==> config.mk <==
export PLATFORM = asap7
export DESIGN_NAME = ram_param
export DESIGN_NICKNAME = d
export VERILOG_FILES = /design/src/rtl/ram_param.sv
export SDC_FILE = /design/constraint.sdc
export NUM_CORES = 1
export LEC_CHECK = 0
export BUFFER_PORTS_ARGS = -buffer_cell BUFx4_ASAP7_75t_R
export CORE_UTILIZATION = 35
export CORNER = BC
export DETAILED_ROUTE_END_ITERATION = 8
export PLACE_DENSITY = 0.55
export SYNTH_ARGS = -nofsm -noshare
export SYNTH_HDL_FRONTEND = slang
export SYNTH_SLANG_ARGS = --single-unit
export TNS_END_PERCENT = 5
==> constraint.sdc <==
# times in ps, capacitances in fF
create_clock -name clk -period 430 [get_ports clk]
set_clock_uncertainty 10 [all_clocks]
set_input_delay 86 -clock clk [delete_from_list [all_inputs] [get_ports clk]]
set_output_delay 86 -clock clk [all_outputs]
set_load 0.5 [all_outputs]
==> src/rtl/ram_param.sv <==
// Parametrised word-register RAM with selectable combinational/registered read and a
// one-word-per-cycle hardware clear engine. Contents reset asynchronously, so no vendor RAM.
module ram_param #(
  parameter int unsigned DATA_W   = 16,
  parameter int unsigned ADDR_W   = 3,
  parameter int unsigned REG_READ = 0
) (
  input  logic              clk,
  input  logic              rst,
  input  logic              load,
  input  logic [ADDR_W-1:0] address,
  input  logic [DATA_W-1:0] data_in,
  input  logic              clr,
  output logic              busy,
  output logic [DATA_W-1:0] data_out
);

  localparam int unsigned Depth = 2 ** ADDR_W;
  localparam logic [ADDR_W-1:0] LastAddr = ADDR_W'(Depth - 1);

  typedef enum logic [0:0] {StIdle, StClear} state_e;

  state_e            state_q;
  logic [ADDR_W-1:0] ptr_q;
  logic              busy_q;
  logic [DATA_W-1:0] mem_q [Depth];

  logic              wr_en;
  logic [ADDR_W-1:0] wr_addr;
  logic [DATA_W-1:0] wr_data;

  // One write port shared by user writes and the clear sweep; clr beats load in IDLE.
  always_comb begin
    wr_en   = 1'b0;
    wr_addr = address;
    wr_data = data_in;
    if (state_q == StClear) begin
      wr_en   = 1'b1;
      wr_addr = ptr_q;
      wr_data = '0;
    end else if (load && !clr) begin
      wr_en = 1'b1;
    end
  end

  always_ff @(posedge clk or posedge rst) begin
    if (rst) begin
      state_q <= StIdle;
      ptr_q   <= '0;
      busy_q  <= 1'b0;
    end else begin
      unique case (state_q)
        StIdle: begin
          if (clr) begin
            state_q <= StClear;
            ptr_q   <= '0;
            busy_q  <= 1'b1;
          end
        end
        StClear: begin
          ptr_q <= ptr_q + ADDR_W'(1);
          if (ptr_q == LastAddr) begin
            state_q <= StIdle;
            busy_q  <= 1'b0;
          end
        end
        default: begin
          state_q <= StIdle;
          busy_q  <= 1'b0;
        end
      endcase
    end
  end

  always_ff @(posedge clk or posedge rst) begin
    if (rst) begin
      for (int i = 0; i < Depth; i++) begin
        mem_q[i] <= '0;
      end
    end else if (wr_en) begin
      mem_q[wr_addr] <= wr_data;
    end
  end

  assign busy = busy_q;

  if (REG_READ != 0) begin : g_reg_read
    logic [DATA_W-1:0] rd_q;

    // Write-first: a write to the addressed word (including a clear zeroing) is forwarded.
    always_ff @(posedge clk or posedge rst) begin
      if (rst) begin
        rd_q <= '0;
      end else if (wr_en && (wr_addr == address)) begin
        rd_q <= wr_data;
      end else begin
        rd_q <= mem_q[address];
      end
    end

    assign data_out = rd_q;
  end else begin : g_comb_read
    assign data_out = mem_q[address];
  end

endmodule

# --- After elaboration in Yosys (flattened, before gate mapping) ---
# Cells that the tools add are included.
totals:
  reg_bits: 133
  in_bits: 23
  output_inout_bits: 17
  wordCells: 43
classes:
  addsub: 1
  order_cmp: 3
  n_eq_ne: 3
  muxes: 18
  bitwise_logic: 3
  reduce_logical: 4
op_table:
  columns: ["operator", "n"]
  rows:
  - ["bitwise mux 128 bit", 1]
  - ["two-way mux 16 bit", 4]
  - ["binary-select mux 16 bit (select 3 bit)", 1]
  - ["demux 16 bit (select 3 bit)", 1]
  - ["greater-or-equal comparator 4 bit, second input constant", 2]
  - ["NOT 3 -> 4 bit", 2]
  - ["two-way mux 1 bit", 6]
  - ["two-way mux 3 bit", 2]
  - ["one-hot mux 3 bit (2 select lines)", 1]
  - ["< comparator 4 x 1 -> 1 bit, second input constant", 1]
  - ["one-hot mux 1 bit (2 select lines)", 2]
  - ["adder 3 x 1 -> 3 bit, second input constant", 1]
  - ["equality test 3 bit, second input constant", 1]
  - ["logical AND 1 bit", 2]
  - ["!= test 2 x 1 -> 1 bit, second input constant", 1]
  - ["!= test 2 bit, second input constant", 1]
  - ["AND reduction 2 bit", 1]
  - ["logical NOT 1 bit", 1]
  - ["NOT 1 bit", 1]

# --- Longest topological paths before layout ---
# Gate-level depths: netlist (run 1).
logic_depth:
  word_depth: 7
  mapped_depth: 7

# --- Worst setup path before layout (run 1) ---
# Ideal clock, no wire load.
synth_timing:
  path_kind: "in2out"
  from: "input port address[1]"
  to: "output port data_out[0]"
  arrival_time_ps: 194.5
  required_time_ps: 334.0
  path_slack_ps: 139.5
  stages: 7
  path_buffers: 3
  path_cell_list: "BUFx6f > INVx5 > BUFx12f > BUFx12f > NAND2x1 > OA211x2 > OR4x1"
synth_between:
  elab_chain_cells: 4
synth_rtl:
  columns: ["item", "line", "text"]
  rows:
  - ["from (decl)", "11", "input logic [ADDR_W-1:0] address,"]
  - ["NOT 3 -> 4 bit (implied by the code)", "103", "assign data_out = mem_q[address];"]
  - ["binary-select mux 16 bit (select 3 bit)", "103", null]
  - ["two-way mux 16 bit (implied by the code) (2 in a row)", "103", null]
  - ["to (decl)", "15", "output logic [DATA_W-1:0] data_out"]
# Every way passes these cells. The select of a mux whose other input is x is not followed.

# --- Worst setup path after layout (run 1) ---
layout_timing:
  from: "input port address[1]"
  to: "output port data_out[4]"
# The elaborated chain is that of the path after synthesis.

==> impl_metrics.xml, run 1 <==
<?xml version="1.0" encoding="UTF-8"?>
<metrics>
  <group name="run_status">
    <metric name="outcome" unit="">finished clean</metric>
  </group>
  <group name="pwr">
    <metric name="vdd_drop_max" unit="uV">5990</metric>
    <metric name="power.density" unit="nW/um^2">11700</metric>
    <metric name="power_leakage" unit="nW">67.1</metric>
  </group>
  <group name="global_route">
    <metric name="global_route.overflow_total" unit="">0</metric>
    <metric name="groute.usage.overall" unit="%">9.26</metric>
    <metric name="grt_first_pass_wirelength" unit="um">4820</metric>
    <metric name="grt_max_degree" unit="">127</metric>
    <metric name="first_global_vias" unit="">7872</metric>
  </group>
  <group name="flow_run">
    <metric name="maxCapViolCount" unit="">0</metric>
  </group>
  <group name="timing">
    <metric name="maxSlewHeadroom" unit="%">9.94</metric>
    <metric name="final_max_slew_viol_count" unit="">0</metric>
    <metric name="tightest_slew" unit="ps">288</metric>
    <metric name="rsz0062_at_grt" unit="">no</metric>
    <metric name="fin_tns_setup" unit="ps">0</metric>
    <metric name="final_setup_violation_count" unit="">0</metric>
    <metric name="post-route-period-util" unit="%">83.5</metric>
    <metric name="final_critical_delay_including_setup_and_external_delays" unit="ps">359</metric>
    <metric name="number_of_failing_hold_endpoints_at_the_final_stage" unit="">0</metric>
    <metric name="max_freq" unit="MHz">2790</metric>
  </group>
  <group name="yosys">
    <metric name="post_synthesis_sequential_area_ratio" unit="%">41.6</metric>
    <metric name="synth_area" unit="um^2">121</metric>
    <metric name="synth_cell_types" unit="">33</metric>
    <metric name="number_of_instances_in_the_synthesized_netlist" unit="">877</metric>
    <metric name="post_synth.cell_area_avg" unit="um^2">0.138</metric>
    <metric name="postSynth.asyncResetShare" unit="%">100</metric>
    <metric name="ys_ff_latch" unit="">133</metric>
    <metric name="syn_warnings" unit="">1</metric>
    <metric name="synthFlopType" unit="">DFFASRHQNx1_ASAP7_75t_R</metric>
  </group>
  <group name="worst_setup_path">
    <metric name="crit_path_start_kind" unit="">input port</metric>
    <metric name="cpPeakStageDelay" unit="ps">40</metric>
    <metric name="cp_top_family" unit="">buffers and inverters</metric>
    <metric name="crit_path_max_fanout" unit="">51</metric>
    <metric name="critical_path.reg2reg.startpoint" unit="">state_q$_DFF_PP0_</metric>
    <metric name="worstPathCellList" unit="">BUFx4, BUFx6f, OA211x2, OR4x1, BUFx4</metric>
    <metric name="timing.critical_path.mode_cell" unit="">BUFx4_ASAP7_75t_R</metric>
    <metric name="ff2ff_setup_slack" unit="ps">173</metric>
    <metric name="timing.critical_path.buf_inv" unit="">3</metric>
    <metric name="worst_ep_required_time" unit="ps">334</metric>
    <metric name="cp_class" unit="">input port to output port</metric>
    <metric name="crit_path_end_kind" unit="">output port</metric>
    <metric name="r2r_cells" unit="">3</metric>
    <metric name="regToRegEndpoint" unit="">mem_q[1]$_DFFE_PP0P_</metric>
    <metric name="arrival_time_worst_endpoint" unit="ps">263</metric>
    <metric name="timing.critical_path.from" unit="">address[1]</metric>
    <metric name="timing.critical_path.slowest_stage_cell" unit="">OA211x2_ASAP7_75t_R</metric>
  </group>
  <group name="drt">
    <metric name="post-route-drc-count" unit="">0</metric>
    <metric name="initialDrtViolationCount" unit="">310</metric>
    <metric name="antenna_left" unit="">0</metric>
    <metric name="wirelength_m2" unit="um">1340</metric>
    <metric name="via_count" unit="">9419</metric>
    <metric name="wirelength" unit="um">3290</metric>
    <metric name="detailroute.wirelength.m3" unit="um">1590</metric>
    <metric name="routed-wl-m4" unit="um">299</metric>
    <metric name="route.detailed.vias_per_inst" unit="">8.31</metric>
    <metric name="first_pass_iters" unit="">4</metric>
    <metric name="drt-wirelength-per-cell" unit="um">2.90</metric>
  </group>
  <group name="floorplan">
    <metric name="floorplan.initialDensity" unit="%">35.6</metric>
    <metric name="die_height" unit="um">20.6</metric>
    <metric name="io_pins" unit="">40</metric>
    <metric name="rows" unit="">68</metric>
    <metric name="floorplan.die_area" unit="um^2">424</metric>
    <metric name="die_width" unit="um">20.6</metric>
    <metric name="fp.coreArea" unit="um^2">340</metric>
  </group>
  <group name="finish">
    <metric name="layout.nets" unit="">1007</metric>
    <metric name="finalCoreUtilization" unit="%">39.1</metric>
    <metric name="diodes" unit="">0</metric>
    <metric name="post_route_cells_drive_above_1_share" unit="%">22.1</metric>
    <metric name="layout-area-overhead-vs-synth" unit="%">9.67</metric>
    <metric name="fillCellCount" unit="">1719</metric>
  </group>
  <group name="cts">
    <metric name="post-cts-setup-buffer-count" unit="">0</metric>
    <metric name="cts_buffer_depth" unit="">2</metric>
    <metric name="cts_repair_resize_count" unit="">0</metric>
    <metric name="cts_tree" unit="">built</metric>
    <metric name="insertion_delay" unit="ps">63</metric>
    <metric name="ctsRootBufferMaster" unit="">BUFx4_ASAP7_75t_R</metric>
    <metric name="clock_sinks" unit="">133</metric>
    <metric name="cts_buffers" unit="">17</metric>
    <metric name="post_cts_hold_buffer_count" unit="">0</metric>
    <metric name="worst_setup_hold_path_clk_slew" unit="ps">13</metric>
    <metric name="clock_tree.htree_level_count" unit="">4</metric>
  </group>
  <group name="worst_hold_path">
    <metric name="timing.hold.worst.class" unit="">input port to async pin</metric>
  </group>
  <group name="placed_design">
    <metric name="port_buffers" unit="">39</metric>
    <metric name="post-dp-hpwl" unit="um">1930</metric>
    <metric name="gpl.final_weighted_congestion" unit="">0.551</metric>
  </group>
</metrics>
==> registers in the layout, summed over array words and instances, names as in the netlist <==
name,flops
ptr_q,3
state_q,1
busy,1
mem_q,128
==> kinds of logic after synthesis <==
family | count (synthesis) | share of synthesized area [%]
buffers and inverters | 235 | 12.5
DFF | 133 | 41.6
other | 1 | 0.0361
AOI/OAI and AO/OA | 270 | 28.0
xor gates and xnor gates | 1 | 0.132
and+or+nand+nor | 237 | 17.8
==> layer usage <==
layer	up-vias	track usage (%)	part of all wire, %
M1	3195	-	-
M2	5557	23.2	41
M3	613	18.1	48
M4	54	2.29	9.1
M5	0	1.56	1.6
M6	0	0	0
M7	-	0	0
==> where the power goes <==
group	switching [mW]	total (mW)	internal [mW]
Combinational	0.344	0.555	0.211
Sequential	0.0654	0.491	0.426
Clock	0.209	0.513	0.304
Total	0.618	1.56	0.941
==> layout make-up <==
cell class	count	area [um^2]	area share, %
well taps	136	3.97	2.99
flip-flops and latches	133	50.4	38.0
tie cells	133	5.82	4.38
repair buffers	52	5.53	4.16
multi-input cells	508	55.5	41.8
clock inverters	9	0.773	0.582
inverters	139	6.24	4.70
clock buffers	23	4.53	3.41
==> worst max-delay path by stage <==
stage / endpoint / slack (ps) / cells past startpoint
after global placement: data_out[8] / 80 / 6
after CTS: data_out[8] / 79 / 6
after detailed placement: data_out[8] / 81 / 6
final: data_out[4] / 71 / 5
after global routing: data_out[14] / 67 / 6
after floorplan: busy$_DFFE_PP0P_ / 86 / 1
==> stage by stage <==
step	setup WS, ps	instances	hold slack [ps]	instance area (um^2)	power (mW)
4_1_cts	79.3	1133	32.1	133	1.56
5_1_grt	67.1	1133	27.8	133	1.61
6_report	71.0	1133	26.3	133	1.56
3_5_place_dp	81.1	1101	38.5	128	1.05
3_3_place_gp	80.4	1101	38.3	128	1.04
2_1_floorplan	86.2	1009	36.5	127	0.978
==> synthesized netlist by cell type, types with 14 or more instances <==
library cell | instances | area share, %
AND3x1_ASAP7_75t_R | 99 | 7.2
AO22x1_ASAP7_75t_R | 56 | 6.1
AO22x2_ASAP7_75t_R | 40 | 4.8
AO32x1_ASAP7_75t_R | 49 | 4.7
BUFx2_ASAP7_75t_R | 62 | 3.7
BUFx3_ASAP7_75t_R | 15 | 1.1
BUFx6f_ASAP7_75t_R | 14 | 1.7
DFFASRHQNx1_ASAP7_75t_R | 133 | 42
INVx1_ASAP7_75t_R | 135 | 4.9
NAND2x1_ASAP7_75t_R | 102 | 7.4
OA211x2_ASAP7_75t_R | 64 | 6.2
OAI22x1_ASAP7_75t_R | 32 | 3.9
OR4x1_ASAP7_75t_R | 20 | 1.7
==> cell usage in the layout, fill, tap and decap left out, types with 40 or more instances in the layout <==
cell type / instances
BUFx4_ASAP7_75t_R: 40
NAND2x1_ASAP7_75t_R: 102
DFFASRHQNx1_ASAP7_75t_R: 133
AO32x1_ASAP7_75t_R: 49
AO22x1_ASAP7_75t_R: 56
INVx1_ASAP7_75t_R: 134
AO22x2_ASAP7_75t_R: 40
TIEHIx1_ASAP7_75t_R: 133
AND3x1_ASAP7_75t_R: 99
OA211x2_ASAP7_75t_R: 64
==> worst register-to-register path: stages, from the launching register on <==
cell and delay, ps:
DFFASRHQNx1_ASAP7_75t_R 48, BUFx6f_ASAP7_75t_R 36, AND3x1_ASAP7_75t_R 129, AO32x1_ASAP7_75t_R 19
No activity file was read; power rests on OpenSTA's default activity.
==> run 2, diff against run 1 <==
clock period = 350 ps   (was 430 ps; I/O delays follow)
==> run 2 against run 1 <==
Compared with the run above:
- clock power is 14% higher
- count of clock-buffer cells in the layout shrank 6
- largest cell class unchanged
- critical endpoint is now data_out[6]
- combinational power is 26% higher
- routed wire length increased by 0.61%
==> impl_metrics.xml, run 2 (same netlist as run 1, synthesis figures left out) <==
<?xml version="1.0" encoding="UTF-8"?>
<metrics>
  <group name="worst_hold_path">
    <metric name="timing.hold.worst.class" unit="">input port to async pin</metric>
  </group>
  <group name="cts">
    <metric name="cts_repair_resize_count" unit="">0</metric>
    <metric name="clock_sinks" unit="">133</metric>
    <metric name="ctsRootBufferMaster" unit="">BUFx4_ASAP7_75t_R</metric>
    <metric name="cts_buffers" unit="">17</metric>
    <metric name="cts_buffer_depth" unit="">2</metric>
    <metric name="cts_tree" unit="">built</metric>
    <metric name="clock_tree.htree_level_count" unit="">4</metric>
    <metric name="worst_setup_hold_path_clk_slew" unit="ps">14</metric>
    <metric name="post_cts_hold_buffer_count" unit="">0</metric>
    <metric name="post-cts-setup-buffer-count" unit="">0</metric>
    <metric name="insertion_delay" unit="ps">64</metric>
  </group>
  <group name="floorplan">
    <metric name="die_width" unit="um">20.6</metric>
    <metric name="io_pins" unit="">40</metric>
    <metric name="floorplan.die_area" unit="um^2">424</metric>
    <metric name="rows" unit="">68</metric>
    <metric name="fp.coreArea" unit="um^2">340</metric>
    <metric name="die_height" unit="um">20.6</metric>
    <metric name="floorplan.initialDensity" unit="%">35.6</metric>
  </group>
  <group name="placed_design">
    <metric name="post-dp-hpwl" unit="um">2020</metric>
    <metric name="gpl.final_weighted_congestion" unit="">0.548</metric>
    <metric name="placed_cells" unit="">1112</metric>
    <metric name="placement.cell_area" unit="um^2">129</metric>
    <metric name="port_buffers" unit="">39</metric>
  </group>
  <group name="finish">
    <metric name="top_register" unit="">mem_q</metric>
    <metric name="finalCoreUtilization" unit="%">39.4</metric>
    <metric name="fillCellCount" unit="">1754</metric>
    <metric name="post_route_cells_drive_above_1_share" unit="%">22.9</metric>
    <metric name="final_cell_mix" unit="">134 x INVx1_ASAP7_75t_R, 133 x DFFASRHQNx1_ASAP7_75t_R, 133 x TIEHIx1_ASAP7_75t_R, 102 x NAND2x1_ASAP7_75t_R, 99 x AND3x1_ASAP7_75t_R</metric>
    <metric name="largest_registers_ranked_by_flip_flop_count" unit="">mem_q (128), ptr_q (3)</metric>
    <metric name="final_standard_cell_count_with_taps_included_and_fillers_excluded" unit="">1144</metric>
    <metric name="largest_register_ff_count" unit="">128</metric>
    <metric name="layout-area-overhead-vs-synth" unit="%">10.8</metric>
    <metric name="fin_area" unit="um^2">134</metric>
    <metric name="diodes" unit="">0</metric>
    <metric name="commonest_non_fill_non_tap_cell_in_the_layout" unit="">INVx1_ASAP7_75t_R</metric>
    <metric name="layout.nets" unit="">1018</metric>
  </group>
  <group name="timing">
    <metric name="final_setup_violation_count" unit="">0</metric>
    <metric name="final_critical_delay_including_setup_and_external_delays" unit="ps">323</metric>
    <metric name="maxSlewHeadroom" unit="%">45.4</metric>
    <metric name="rsz0062_at_grt" unit="">no</metric>
    <metric name="final_max_slew_viol_count" unit="">0</metric>
    <metric name="fin_tns_setup" unit="ps">0</metric>
    <metric name="post-route-period-util" unit="%">92.2</metric>
    <metric name="max_freq" unit="MHz">3100</metric>
    <metric name="number_of_failing_hold_endpoints_at_the_final_stage" unit="">0</metric>
    <metric name="hold_slack" unit="ps">8.84</metric>
    <metric name="tightest_slew" unit="ps">175</metric>
  </group>
  <group name="global_route">
    <metric name="first_global_vias" unit="">7866</metric>
    <metric name="globalRoute.busiestLayer" unit="">M2</metric>
    <metric name="grt_max_degree" unit="">87</metric>
    <metric name="use_m3" unit="%">19.0</metric>
    <metric name="groute.usage.overall" unit="%">9.27</metric>
    <metric name="m2_usage" unit="%">22.0</metric>
    <metric name="grt_use_m4" unit="%">2.29</metric>
    <metric name="grt_first_pass_wirelength" unit="um">4800</metric>
    <metric name="global_route.overflow_total" unit="">0</metric>
  </group>
  <group name="drt">
    <metric name="first_pass_iters" unit="">4</metric>
    <metric name="route.detailed.vias_per_inst" unit="">8.16</metric>
    <metric name="post-route-drc-count" unit="">0</metric>
    <metric name="antenna_left" unit="">0</metric>
    <metric name="drt-wirelength-per-cell" unit="um">2.89</metric>
    <metric name="initialDrtViolationCount" unit="">308</metric>
    <metric name="wirelength" unit="um">3310</metric>
    <metric name="via_count" unit="">9334</metric>
  </group>
  <group name="worst_setup_path">
    <metric name="cp_top_family" unit="">buffers and inverters</metric>
    <metric name="cpPeakStageDelay" unit="ps">44</metric>
    <metric name="timing.critical_path.buf_inv" unit="">3</metric>
    <metric name="worstPathCellList" unit="">BUFx4, BUFx24, OA211x2, OR4x1, BUFx4</metric>
    <metric name="crit_path_start_kind" unit="">input port</metric>
    <metric name="timing.critical_path.mode_cell" unit="">BUFx4_ASAP7_75t_R</metric>
    <metric name="arrival_time_worst_endpoint" unit="ps">243</metric>
    <metric name="cp_class" unit="">input port to output port</metric>
    <metric name="worst_ep_required_time" unit="ps">270</metric>
    <metric name="crit_path_end_kind" unit="">output port</metric>
    <metric name="timing.critical_path.slowest_stage_cell" unit="">OA211x2_ASAP7_75t_R</metric>
    <metric name="crit_path_max_fanout" unit="">53</metric>
  </group>
  <group name="pwr">
    <metric name="power.density" unit="nW/um^2">14100</metric>
    <metric name="vdd_drop_max" unit="uV">6170</metric>
    <metric name="power_leakage" unit="nW">68.1</metric>
  </group>
  <group name="run_status">
    <metric name="outcome" unit="">finished clean</metric>
  </group>
  <group name="flow_run">
    <metric name="maxCapViolCount" unit="">0</metric>
  </group>
</metrics>
## run 2: cell type report
cell class                 instances  area (um^2)  area share, %
multi-input combinational        508         55.5           41.4
sequential                       133         50.4           37.6
timing repair buffer              63         6.95           5.18
inverter                         139         6.24           4.65
tie                              133         5.82           4.34
tap                              136         3.97           2.96
clock buffer                      17         3.37           2.51
clock inverter                    15         1.85           1.38
## run 2: layer usage
layer	share of wire [%]	wire, um
M5	1.6	52
M4	9.0	299
M6	0	0
M2	39	1290
M7	0	0
M3	51	1670
## run 2: final timing paths
kind,cells after the start,start,to,slack (ps)
worst max register to register,5,state_q$_DFF_PP0_,mem_q[17]$_DFFE_PP0P_,107
max in group asynchronous,3,rst,busy$_DFFE_PP0P_,247
worst min-delay path,2,rst,mem_q[80]$_DFFE_PP0P_,9
worst min register to register,2,mem_q[35]$_DFFE_PP0P_,mem_q[35]$_DFFE_PP0P_,39
min in group clk,2,clr,busy$_DFFE_PP0P_,18
worst max-delay path,5,address[1],data_out[6],27
## run 2: power breakdown
group,internal (mW),switching (mW)
combinational,0.282,0.419
clock,0.301,0.287
sequential,0.522,0.0869
## run 2: through the flow
stage	worst slack, ps	power (mW)
floorplan	22.2	1.20
global placement	45.9	1.31
detailed placement	44.0	1.31
CTS	43.9	1.90
global route	32.0	1.96
finish	27.2	1.90
## run 2: worst register-to-register path, stage by stage (launching register included)
cell	delay [ps]
DFFASRHQNx1_ASAP7_75t_R	77
INVx2_ASAP7_75t_R	21
OR4x1_ASAP7_75t_R	32
BUFx3_ASAP7_75t_R	25
OAI22x1_ASAP7_75t_R	43
AO22x2_ASAP7_75t_R	18
==> run 3, diff against run 2 <==
BUFFER_PORTS_ARGS = -buffer_cell BUFx2_ASAP7_75t_R   (was -buffer_cell BUFx4_ASAP7_75t_R)
==> run 3 against run 2 <==
Compared with the run above:
- highest routed layer is now M6
- core utilization shrank 0.33 points
- critical path depth unchanged
- worst setup slack worse by 3.6 ps
- register-to-register slack hardly changed
- sequential power down 1%
- cell area fell by 0.83%
- hold slack better by 1.7 ps
- die area is the same
- cell count is essentially flat
- maximum frequency fell by 1.1%
- sequential cell count stayed put
- first-iteration DRC count is 4.2% higher
==> impl_metrics.xml, run 3 (same netlist as run 1, synthesis figures left out) <==
<?xml version="1.0" encoding="UTF-8"?>
<metrics>
  <group name="timing">
    <metric name="final_max_slew_viol_count" unit="">0</metric>
    <metric name="max_freq" unit="MHz">3060</metric>
    <metric name="final_setup_violation_count" unit="">0</metric>
    <metric name="tightest_slew" unit="ps">135</metric>
    <metric name="maxSlewHeadroom" unit="%">57.9</metric>
    <metric name="fin_tns_setup" unit="ps">0</metric>
    <metric name="number_of_failing_hold_endpoints_at_the_final_stage" unit="">0</metric>
    <metric name="setup_slack" unit="ps">23.5</metric>
    <metric name="post-route-period-util" unit="%">93.3</metric>
    <metric name="final_critical_delay_including_setup_and_external_delays" unit="ps">326</metric>
    <metric name="rsz0062_at_grt" unit="">no</metric>
  </group>
  <group name="worst_setup_path">
    <metric name="worstPathCellList" unit="">BUFx3, BUFx6f, OA211x2, OR4x1, BUFx2</metric>
    <metric name="arrival_time_worst_endpoint" unit="ps">246</metric>
    <metric name="cpPeakStageDelay" unit="ps">46</metric>
    <metric name="ff2ff_setup_slack" unit="ps">106</metric>
    <metric name="timing.critical_path.buf_inv" unit="">3</metric>
    <metric name="cp_top_family" unit="">buffers and inverters</metric>
    <metric name="crit_path_start_kind" unit="">input port</metric>
    <metric name="cp_class" unit="">input port to output port</metric>
    <metric name="critical_path.reg2reg.startpoint" unit="">state_q$_DFF_PP0_</metric>
    <metric name="worst_ep_required_time" unit="ps">270</metric>
    <metric name="regToRegEndpoint" unit="">mem_q[66]$_DFFE_PP0P_</metric>
    <metric name="crit_path_max_fanout" unit="">56</metric>
    <metric name="r2r_cells" unit="">4</metric>
    <metric name="crit_path_end_kind" unit="">output port</metric>
    <metric name="timing.critical_path.slowest_stage_cell" unit="">OA211x2_ASAP7_75t_R</metric>
  </group>
  <group name="cts">
    <metric name="post-cts-setup-buffer-count" unit="">0</metric>
    <metric name="clock_sinks" unit="">133</metric>
    <metric name="ctsRootBufferMaster" unit="">BUFx4_ASAP7_75t_R</metric>
    <metric name="cts_tree" unit="">built</metric>
    <metric name="worst_setup_hold_path_clk_slew" unit="ps">14</metric>
    <metric name="cts_buffers" unit="">17</metric>
    <metric name="insertion_delay" unit="ps">63</metric>
    <metric name="cts_buffer_depth" unit="">2</metric>
    <metric name="clock_tree.htree_level_count" unit="">4</metric>
    <metric name="post_cts_hold_buffer_count" unit="">0</metric>
    <metric name="cts_repair_resize_count" unit="">0</metric>
  </group>
  <group name="placed_design">
    <metric name="dpl_worst_slack" unit="ps">43.5</metric>
    <metric name="post-dp-hpwl" unit="um">1980</metric>
    <metric name="port_buffers" unit="">39</metric>
    <metric name="placement.cell_area" unit="um^2">128</metric>
    <metric name="gpl.final_weighted_congestion" unit="">0.551</metric>
  </group>
  <group name="drt">
    <metric name="initialDrtViolationCount" unit="">321</metric>
    <metric name="drt-wirelength-per-cell" unit="um">2.88</metric>
    <metric name="antenna_left" unit="">0</metric>
    <metric name="post-route-drc-count" unit="">0</metric>
    <metric name="routed-wl-m4" unit="um">343</metric>
    <metric name="first_pass_iters" unit="">4</metric>
    <metric name="route.detailed.vias_per_inst" unit="">8.23</metric>
    <metric name="detailroute.wirelength.m3" unit="um">1570</metric>
    <metric name="wirelength_m2" unit="um">1320</metric>
    <metric name="wirelength" unit="um">3300</metric>
    <metric name="via_count" unit="">9418</metric>
  </group>
  <group name="finish">
    <metric name="final-seq-area" unit="um^2">50.4</metric>
    <metric name="multiInputGateArea" unit="um^2">55.5</metric>
    <metric name="post_route_cells_drive_above_1_share" unit="%">23.0</metric>
    <metric name="diodes" unit="">0</metric>
    <metric name="final_cell_mix" unit="">134 x INVx1_ASAP7_75t_R, 133 x DFFASRHQNx1_ASAP7_75t_R, 133 x TIEHIx1_ASAP7_75t_R, 102 x NAND2x1_ASAP7_75t_R, 99 x AND3x1_ASAP7_75t_R</metric>
    <metric name="top_register" unit="">mem_q</metric>
    <metric name="fillCellCount" unit="">1739</metric>
    <metric name="layout-area-overhead-vs-synth" unit="%">9.86</metric>
    <metric name="largest_register_ff_count" unit="">128</metric>
    <metric name="largest_registers_ranked_by_flip_flop_count" unit="">mem_q (128), ptr_q (3)</metric>
    <metric name="fin_area" unit="um^2">133</metric>
    <metric name="commonest_non_fill_non_tap_cell_in_the_layout" unit="">INVx1_ASAP7_75t_R</metric>
    <metric name="layout.nets" unit="">1019</metric>
  </group>
  <group name="pwr">
    <metric name="power_leakage" unit="nW">67.3</metric>
    <metric name="vdd_drop_max" unit="uV">4820</metric>
    <metric name="power.density" unit="nW/um^2">14500</metric>
  </group>
  <group name="global_route">
    <metric name="grt_max_degree" unit="">78</metric>
    <metric name="grt_first_pass_wirelength" unit="um">4830</metric>
    <metric name="global_route.overflow_total" unit="">0</metric>
    <metric name="first_global_vias" unit="">8089</metric>
    <metric name="groute.usage.overall" unit="%">9.29</metric>
  </group>
  <group name="floorplan">
    <metric name="fp.coreArea" unit="um^2">340</metric>
    <metric name="io_pins" unit="">40</metric>
    <metric name="floorplan.die_area" unit="um^2">424</metric>
    <metric name="rows" unit="">68</metric>
    <metric name="die_width" unit="um">20.6</metric>
    <metric name="die_height" unit="um">20.6</metric>
    <metric name="floorplan.initialDensity" unit="%">35.6</metric>
  </group>
  <group name="flow_run">
    <metric name="maxCapViolCount" unit="">0</metric>
  </group>
  <group name="run_status">
    <metric name="outcome" unit="">finished clean</metric>
  </group>
  <group name="worst_hold_path">
    <metric name="timing.hold.worst.class" unit="">input port to async pin</metric>
  </group>
</metrics>
[run 3: cell count changes in the layout (fill, tap and decap cells not counted), sizes merged]
cell,before,now
CKINVDC,2,0
BUF,80,87
INV,152,148
[run 3: worst max path at each step]
stage,start,to,slack (ps),depth (start not counted)
finish,address[1],data_out[1],24,5
global route,address[1],data_out[1],32,6
CTS,address[1],data_out[4],44,6
detailed placement,address[1],data_out[4],43,6
global placement,address[1],data_out[4],45,6
floorplan,rst,busy$_DFFE_PP0P_,22,1
[run 3: layout make-up]
type                       count  share of cell area, %
multi-input combinational    508                   41.7
sequential                   133                   37.9
inverter                     139                   4.69
tie                          133                   4.37
timing repair buffer          64                   4.36
clock buffer                  23                   3.38
tap                          136                   2.98
clock inverter                 9                  0.581
[run 3: per-stage QoR]
| step | utilization [%] | std cells | hold slack [ps] | total power, mW |
|---|---|---|---|---|
| after global routing | 39.1 | 1145 | 9.05 | 1.99 |
| after global placement | 37.6 | 1113 | 38.4 | 1.30 |
| final | 39.1 | 1145 | 10.6 | 1.93 |
| after detailed placement | 37.6 | 1113 | 38.8 | 1.30 |
| after floorplan | - | 1009 | 36.5 | 1.20 |
| after CTS | 39.1 | 1145 | 10.5 | 1.93 |
[run 3: per-layer routing]
metal / global-route usage [%] / vias up / part of all wire, %
M7: 0 / - / 0
M6: 0 / 0 / 0.091
M5: 1.93 / 2 / 1.7
M4: 2.99 / 45 / 10
M3: 17.8 / 601 / 48
M2: 22.8 / 5551 / 40
M1: - / 3219 / -
[run 3: power breakdown]
| group | switching, mW | total (mW) | leakage (nW) | internal, mW |
|---|---|---|---|---|
| registers | 0.0798 | 0.603 | 13.4 | 0.523 |
| logic | 0.428 | 0.701 | 49.1 | 0.273 |
| clock network | 0.259 | 0.630 | 4.81 | 0.371 |
